$ cat config.mk
export PLATFORM = ihp-sg13g2
export DESIGN_NAME = accel_tilt_seq
export DESIGN_NICKNAME = d
export VERILOG_FILES = /design/src/rtl/accel_tilt_seq.sv
export SDC_FILE = /design/constraint.sdc
export NUM_CORES = 1
export LEC_CHECK = 0
export BUFFER_PORTS_ARGS = -buffer_cell sg13g2_buf_4
export CORE_UTILIZATION = 55
export DETAILED_ROUTE_END_ITERATION = 10
export GPL_TIMING_DRIVEN = 0
export PLACE_DENSITY_LB_ADDON = 0.05
export SLEW_MARGIN = 20
export SYNTH_ARGS = -nofsm -noshare
export SYNTH_HDL_FRONTEND = slang
export SYNTH_SLANG_ARGS = --single-unit
$ cat constraint.sdc
create_clock -name clk -period 2.4 [get_ports clk]
set_input_delay 0.24 -clock clk [delete_from_list [all_inputs] [get_ports clk]]
set_output_delay 0.24 -clock clk [all_outputs]
set_load 0.1 [all_outputs]
$ cat src/rtl/accel_tilt_seq.sv
// accel_tilt_seq
// Sequences two CORDIC vectoring requests per accelerometer sample:
//   roll  = atan2(ay, az)
//   pitch = atan2(-ax, |(ay, az)|), reusing the roll request's magnitude.
// Publishes roll/pitch together with a one-cycle tilt_valid strobe.
// A per-request wait counter aborts a stalled CORDIC after TIMEOUT cycles.

module accel_tilt_seq #(
   parameter int TIMEOUT = 64
) (
   input  logic        clk,
   input  logic        rst_n,
   input  logic        acc_valid,
   input  logic [15:0] acc_x,
   input  logic [15:0] acc_y,
   input  logic [15:0] acc_z,
   output logic        acc_ready,
   output logic        acc_overrun,
   output logic [23:0] crd_x,
   output logic [23:0] crd_y,
   output logic        crd_start,
   input  logic        crd_done,
   input  logic [23:0] crd_angle,
   input  logic [23:0] crd_magnitude,
   output logic [23:0] roll,
   output logic [23:0] pitch,
   output logic        tilt_valid,
   output logic        busy,
   output logic        err_timeout
);

   localparam int               CNT_W    = $clog2(TIMEOUT + 1);
   localparam logic [CNT_W-1:0] CNT_LAST = CNT_W'(TIMEOUT - 1);

   typedef enum logic [2:0] {
      IDLE       = 3'd0,
      ROLL_REQ   = 3'd1,
      ROLL_WAIT  = 3'd2,
      PITCH_REQ  = 3'd3,
      PITCH_WAIT = 3'd4
   } state_t;

   state_t           state_r;
   state_t           state_s;
   logic [23:0]      ax_r;
   logic [23:0]      roll_l_r;
   logic [CNT_W-1:0] wait_cnt_r;

   logic accept_s;
   logic roll_done_s;
   logic pitch_done_s;
   logic expire_s;

   // Sign-extend a raw 16-bit accelerometer axis to the 24-bit CORDIC width.
   function automatic logic [23:0] sext16(input logic [15:0] v);
      return {{8{v[15]}}, v};
   endfunction

   // Decodes of the state register; overrun flags a sample arriving while busy.
   assign acc_ready   = (state_r == IDLE);
   assign busy        = (state_r != IDLE);
   assign crd_start   = (state_r == ROLL_REQ) || (state_r == PITCH_REQ);
   assign acc_overrun = acc_valid && (state_r != IDLE);

   // Next-state logic and per-cycle event strobes.
   always_comb begin
      state_s      = state_r;
      accept_s     = 1'b0;
      roll_done_s  = 1'b0;
      pitch_done_s = 1'b0;
      expire_s     = 1'b0;
      case (state_r)
         IDLE: begin
            if (acc_valid) begin
               accept_s = 1'b1;
               state_s  = ROLL_REQ;
            end else begin
               state_s  = IDLE;
            end
         end
         ROLL_REQ: begin
            state_s = ROLL_WAIT;
         end
         ROLL_WAIT: begin
            // A done arriving in the expiry cycle still counts as completion.
            if (crd_done) begin
               roll_done_s = 1'b1;
               state_s     = PITCH_REQ;
            end else if (wait_cnt_r == CNT_LAST) begin
               expire_s    = 1'b1;
               state_s     = IDLE;
            end else begin
               state_s     = ROLL_WAIT;
            end
         end
         PITCH_REQ: begin
            state_s = PITCH_WAIT;
         end
         PITCH_WAIT: begin
            if (crd_done) begin
               pitch_done_s = 1'b1;
               state_s      = IDLE;
            end else if (wait_cnt_r == CNT_LAST) begin
               expire_s     = 1'b1;
               state_s      = IDLE;
            end else begin
               state_s      = PITCH_WAIT;
            end
         end
         default: begin
            state_s = IDLE;
         end
      endcase
   end

   // State register.
   always_ff @(posedge clk) begin
      if (!rst_n) begin
         state_r <= IDLE;
      end else begin
         state_r <= state_s;
      end
   end

   // Wait counter: cleared in each REQ cycle so it reads 0 in the first WAIT cycle.
   always_ff @(posedge clk) begin
      if (!rst_n) begin
         wait_cnt_r <= '0;
      end else if ((state_r == ROLL_REQ) || (state_r == PITCH_REQ)) begin
         wait_cnt_r <= '0;
      end else if ((state_r == ROLL_WAIT) || (state_r == PITCH_WAIT)) begin
         wait_cnt_r <= wait_cnt_r + CNT_W'(1);
      end else begin
         wait_cnt_r <= wait_cnt_r;
      end
   end

   // CORDIC operands are loaded on the edge entering each REQ state so they
   // are already valid while crd_start is high, and hold through the WAIT.
   // The roll magnitude goes straight into crd_x as the pitch request's X.
   always_ff @(posedge clk) begin
      if (!rst_n) begin
         ax_r     <= 24'd0;
         roll_l_r <= 24'd0;
         crd_x    <= 24'd0;
         crd_y    <= 24'd0;
      end else if (accept_s) begin
         ax_r     <= sext16(acc_x);
         roll_l_r <= roll_l_r;
         crd_x    <= sext16(acc_z);
         crd_y    <= sext16(acc_y);
      end else if (roll_done_s) begin
         ax_r     <= ax_r;
         roll_l_r <= crd_angle;
         crd_x    <= crd_magnitude;
         // 24-bit negate: -(-32768) becomes +32768 without wrapping.
         crd_y    <= 24'd0 - ax_r;
      end else begin
         ax_r     <= ax_r;
         roll_l_r <= roll_l_r;
         crd_x    <= crd_x;
         crd_y    <= crd_y;
      end
   end

   // Published results: roll and pitch update together, strobes last one cycle.
   always_ff @(posedge clk) begin
      if (!rst_n) begin
         roll        <= 24'd0;
         pitch       <= 24'd0;
         tilt_valid  <= 1'b0;
         err_timeout <= 1'b0;
      end else begin
         tilt_valid  <= pitch_done_s;
         err_timeout <= expire_s;
         if (pitch_done_s) begin
            roll  <= roll_l_r;
            pitch <= crd_angle;
         end else begin
            roll  <= roll;
            pitch <= pitch;
         end
      end
   end

endmodule

---- Word level (Yosys, flattened, before mapping) ----
Index checks and enable logic that the tools add are counted.
storage, ports and cells
  register bits ........................... 148
  latch bits .............................. 0
  bits in writable memories ............... 0
  ROM bits ................................ 0
  input bits .............................. 100
  logic and storage cells ................. 46
  memories kept ........................... 0
operators by class
  $add $sub $neg .......................... 2
  $mul .................................... 0
  div/mod/pow operators ................... 0
  magnitude comparators ................... 0
  equal/unequal tests ..................... 5
  shifts and indexed selects .............. 0
  multiplexer cells ....................... 16
  bitwise gates (word level) .............. 3
  reduce and logical (&&, ||, !) cells .... 10
operators with widths
  cell                                                                   count
  24-bit 2-to-1 mux                                                      4
  1-bit by 16-bit subtractor with 17-bit output, first input constant    1
  3-bit one-hot mux with 5 select lines                                  1
  7-bit by 1-bit adder with 7-bit output, second input constant          1
  7-bit by 6-bit equality test with 1-bit output, second input constant  1
  1-bit 2-to-1 mux                                                       7
  3-bit by 2-bit equality test with 1-bit output, second input constant  2
  3-bit 2-to-1 mux                                                       2
  2-bit 2-to-1 mux                                                       2
  2-bit OR reduction                                                     2
  3-bit by 1-bit equality test with 1-bit output, second input constant  1
  3-bit equality test, second input constant                             1
  3-bit logical NOT                                                      1
  1-bit NOT                                                              3
  3-bit nonzero test                                                     1
  3-bit OR reduction                                                     1
  1-bit logical OR                                                       2
  2-bit AND reduction                                                    1
  2-bit nonzero test                                                     1
  1-bit logical AND                                                      1

---- Logic depth before layout (Yosys ltp) ----
  depth after elaboration ................. 4
  mapped depth ............................ 8

---- Least setup slack after synthesis ----
No wires, ideal clock.
  path type ............................... reg2out
  start point ............................. register state_r[2]
  end point ............................... output port acc_overrun
  data arrival time ....................... 1.381 ns
  path slack .............................. 0.779 ns
  cell stages (with the launch flop) ...... 4
  path through ............................ dfrbpq_1 buf_4 nor3_2 nor2b_1
between the ends
  cells in the longest elaborated chain, start to end .. 2
RTL lines
  item                    RTL line  text
  start, declared         43        state_t state_r;
  start signal, assigned  121       state_r <= state_s;
  3-bit nonzero test      63        assign acc_overrun = acc_valid && (state_r != IDLE);
  1-bit logical AND       63
  end, declared           18        output logic acc_overrun,
No other way between the ends.

---- Worst setup path in the final report ----
  start point ............................. register state_r[0]
  end point ............................... register roll[8]
between the ends
  cells in the longest elaborated chain, start to end .. 2
RTL lines
  item                  RTL line  text
  3-bit equality test   72        case (state_r)
  1-bit 2-to-1 mux      72
  end signal, assigned  177       roll <= roll_l_r;
  end signal, assigned  180       roll <= roll;
  end, declared         25        output logic [23:0] roll,
No other way between the ends.
A chain may end at the register's enable or synchronous reset.

==> impl_metrics.yaml <==
drt:
  metal3_wirelength_mm: 12.4
  routedLengthmetal2_mm: 17.0
  post_drt_wl_per_cell_um: 25.8
  ant_nets: 0
  firstDrtPassIters: 5
  routed_wl_mm: 30.1
  via_per_inst: 5.37
  metal4_wirelength_um: 753
  drc_errors: 0
  first_iter_violations: 348
  num_vias: 6280
final_layout:
  stdcell_area_um2: 18000
  antenna_cells: 0
  multi_input_area_um2: 4600
  drive_gt1_frac: 0.240
  instances_no_fill: 1169
  post-route-util: 0.846
  syn_to_final_growth_pct: 48.6
  fin_nets: 1258
  num-fill-cells: 800
  regArea_um2: 6910
yosys:
  synth_top_area_frac: 0.571
  synthCells: 715
  yosysUniqueCellTypes: 33
  synth.area.top_cells: "dfrbpq_1 57%, a21oi_1 8.9%, nand2_1 8.7%"
  synth-seq-cells: 141
  mappedNetlistArea_um2: 12100
  avgSynthCellArea_um2: 16.9
  synth-seq-area-share: 0.571
  synth_warnings: 1
  synth_top_area_cell: "dfrbpq_1"
sta:
  rsz0062_at_grt: "false"
  slew_viol_final: 0
  finalHoldViolations: 0
  worst_pin_slew_ns: 0.298
  drv_fanout: 1
  fmax_ghz: 0.558
  slew_headroom: 0.881
  setup_viol: 0
  finalCritPeriodShare: 0.747
  finalSetupTns_ns: 0
  layout_min_cycle_time_ns: 1.79
  skew_ns: 0.00438
die:
  die-area_um2: 33600
  rows: 38
  dieWidth_um: 183
  start_util: 0.569
  core_area_um2: 21200
  ios: 202
  n_tap_cell: 0
  die_h_um: 183
cts:
  clk_latency_ns: 0.37
  ctsHoldBuffers: 0
  clock_sinks: 141
  htree_levels: 5
  post_cts_resized: 0
  clockBufferDepth: 3
  cts_root_buf: "buf_8"
  clkSlewWorstSetupHoldPaths_ns: 0.02
  cts_made_buffers: 49
  cts_tree: "built"
  cts_setup_buffers: 0
run_status:
  violations: "fanout limit"
  status: "finished with violations"
power:
  power_per_cell_area_nw_per_um2: 415
  power_w: 0.00746
  vdd_ir_drop_max_mv: 9.35
  p_leak_nw: 354
worst_setup_path:
  crit_arrival_ns: 2.03
  required_ns: 2.64
  start_kind: "flip-flop"
  r2r_slack_ns: 0.61
  cp-end-kind: "flip-flop"
  crit_fanout: 8
  worstSetupPathType: "reg -> reg"
placed_design:
  place_area_um2: 16400
  place_congestion: 0.561
  hpwl_mm: 23.3
  placement.io_buffers: 200
  dp.cells: 1107
run:
  drv_cap: 0
min_path:
  hold_path_class: "in -> reg"
global_route:
  grt_pass1_wl_mm: 45.6
  gr-total-overflow: 0
  antenna_found_initial: 0
  grt_pass1_vias: 6466
  grt_use_total: 0.120
  grt_max_degree: 17
-- per-stage QoR --
step	worst slack [ns]	hold slack, ns
5_1_grt	0.456	0.0210
3_3_place_gp	1.10	0.277
2_1_floorplan	0.779	0.273
4_1_cts	0.615	0.0217
3_5_place_dp	0.647	0.281
6_report	0.607	0.0430
-- where the power goes --
| group | switching (W) | total (W) | internal, W |
|---|---|---|---|
| registers | 0.0000608 | 0.00343 | 0.00337 |
| logic | 0.000783 | 0.00118 | 0.000401 |
| clock network | 0.000852 | 0.00284 | 0.00199 |
-- routing by layer --
metal   vias to the layer above  part of all wire  GRT usage
Metal1                     3257                 -          -
Metal2                     2892              0.56      0.324
Metal3                      131              0.41      0.174
Metal4                        0             0.025   0.000401
Metal5                        -                 0          0
-- cells by family (layout without fill, tap and decap cells) --
family          Yosys count  in the layout  synth area share
compound gates          156            156             0.120
xor+xnor                 13             13            0.0156
buf+inv                  67            381            0.0479
flops                   141            141             0.571
mux                      17             17            0.0255
other cells               1            141          0.000600
simple gates            320            320             0.219
-- cell usage after synthesis --
| master | count |
|---|---|
| nand3b_1 | 6 |
| buf_8 | 1 |
| and3_1 | 1 |
| nor2b_1 | 6 |
| a21o_1 | 1 |
| xor2_1 | 6 |
| a22oi_1 | 3 |
| or2_1 | 1 |
| nor4_1 | 4 |
| mux2_1 | 17 |
| nor2_1 | 46 |
| and4_1 | 1 |
| nand2b_2 | 1 |
| buf_2 | 19 |
| a21oi_1 | 118 |
| buf_1 | 35 |
| dfrbpq_1 | 141 |
| or4_1 | 3 |
| nand4_1 | 3 |
| nand2_1 | 145 |
| xnor2_1 | 7 |
| nand2b_1 | 64 |
| inv_1 | 5 |
| nor3_1 | 24 |
| o21ai_1 | 30 |
| or3_1 | 2 |
| tiehi | 1 |
| nor2_2 | 1 |
| nand3_1 | 2 |
| a221oi_1 | 4 |
| and2_1 | 7 |
| nor3_2 | 3 |
| buf_4 | 7 |
-- placed cells by master (no fill, tap or decap), drive strengths merged --
master,Yosys,routed
dfrbpq,141,141
xnor2,7,7
nor3,27,27
and4,1,1
or2,1,1
nand2,145,145
and3,1,1
a22oi,3,3
inv,5,18
nand3b,6,6
nand3,2,2
mux2,17,17
buf,62,363
tiehi,1,141
nor2,47,47
a221oi,4,4
nand2b,65,65
or3,2,2
nand4,3,3
or4,3,3
a21oi,118,118
and2,7,7
nor4,4,4
nor2b,6,6
xor2,6,6
a21o,1,1
o21ai,30,30
-- path summary, 6_finish.rpt --
path | startpoint | to | cells past startpoint
worst max register to register | state_r[0] | roll[8] | 10
worst min register to register | roll_l_r[4] | roll[4] | 2
worst max-delay path | state_r[0] | roll[8] | 10
worst min-delay path | acc_x[7] | ax_r[7] | 3
-- worst max-delay path, cell delays in order, from the launching register on --
cell      delay, ns
dfrbpq_1       0.19
buf_2          0.09
buf_1          0.14
nor4_1         0.23
buf_2          0.16
buf_2          0.11
buf_1          0.19
buf_4          0.16
buf_1          0.20
nand2_1        0.12
a21oi_1        0.07
-- final cells by class --
class / count / share of cell area
tie: 141 / 0.0570
clock buffer: 49 / 0.0837
clock inverter: 13 / 0.00394
buffer: 62 / 0.0307
multi-input combinational: 506 / 0.256
timing repair buffer: 252 / 0.183
inverter: 5 / 0.00152
sequential: 141 / 0.385
-- state kept, by name (all words and copies together) (netlist names) --
register     flops
wait_cnt_r       7
err_timeout      1
tilt_valid       1
state_r          3
roll_l_r        24
roll            24
crd_x           24
ax_r            16
crd_y           17
pitch           24
Power figures use the tool's default switching activity.
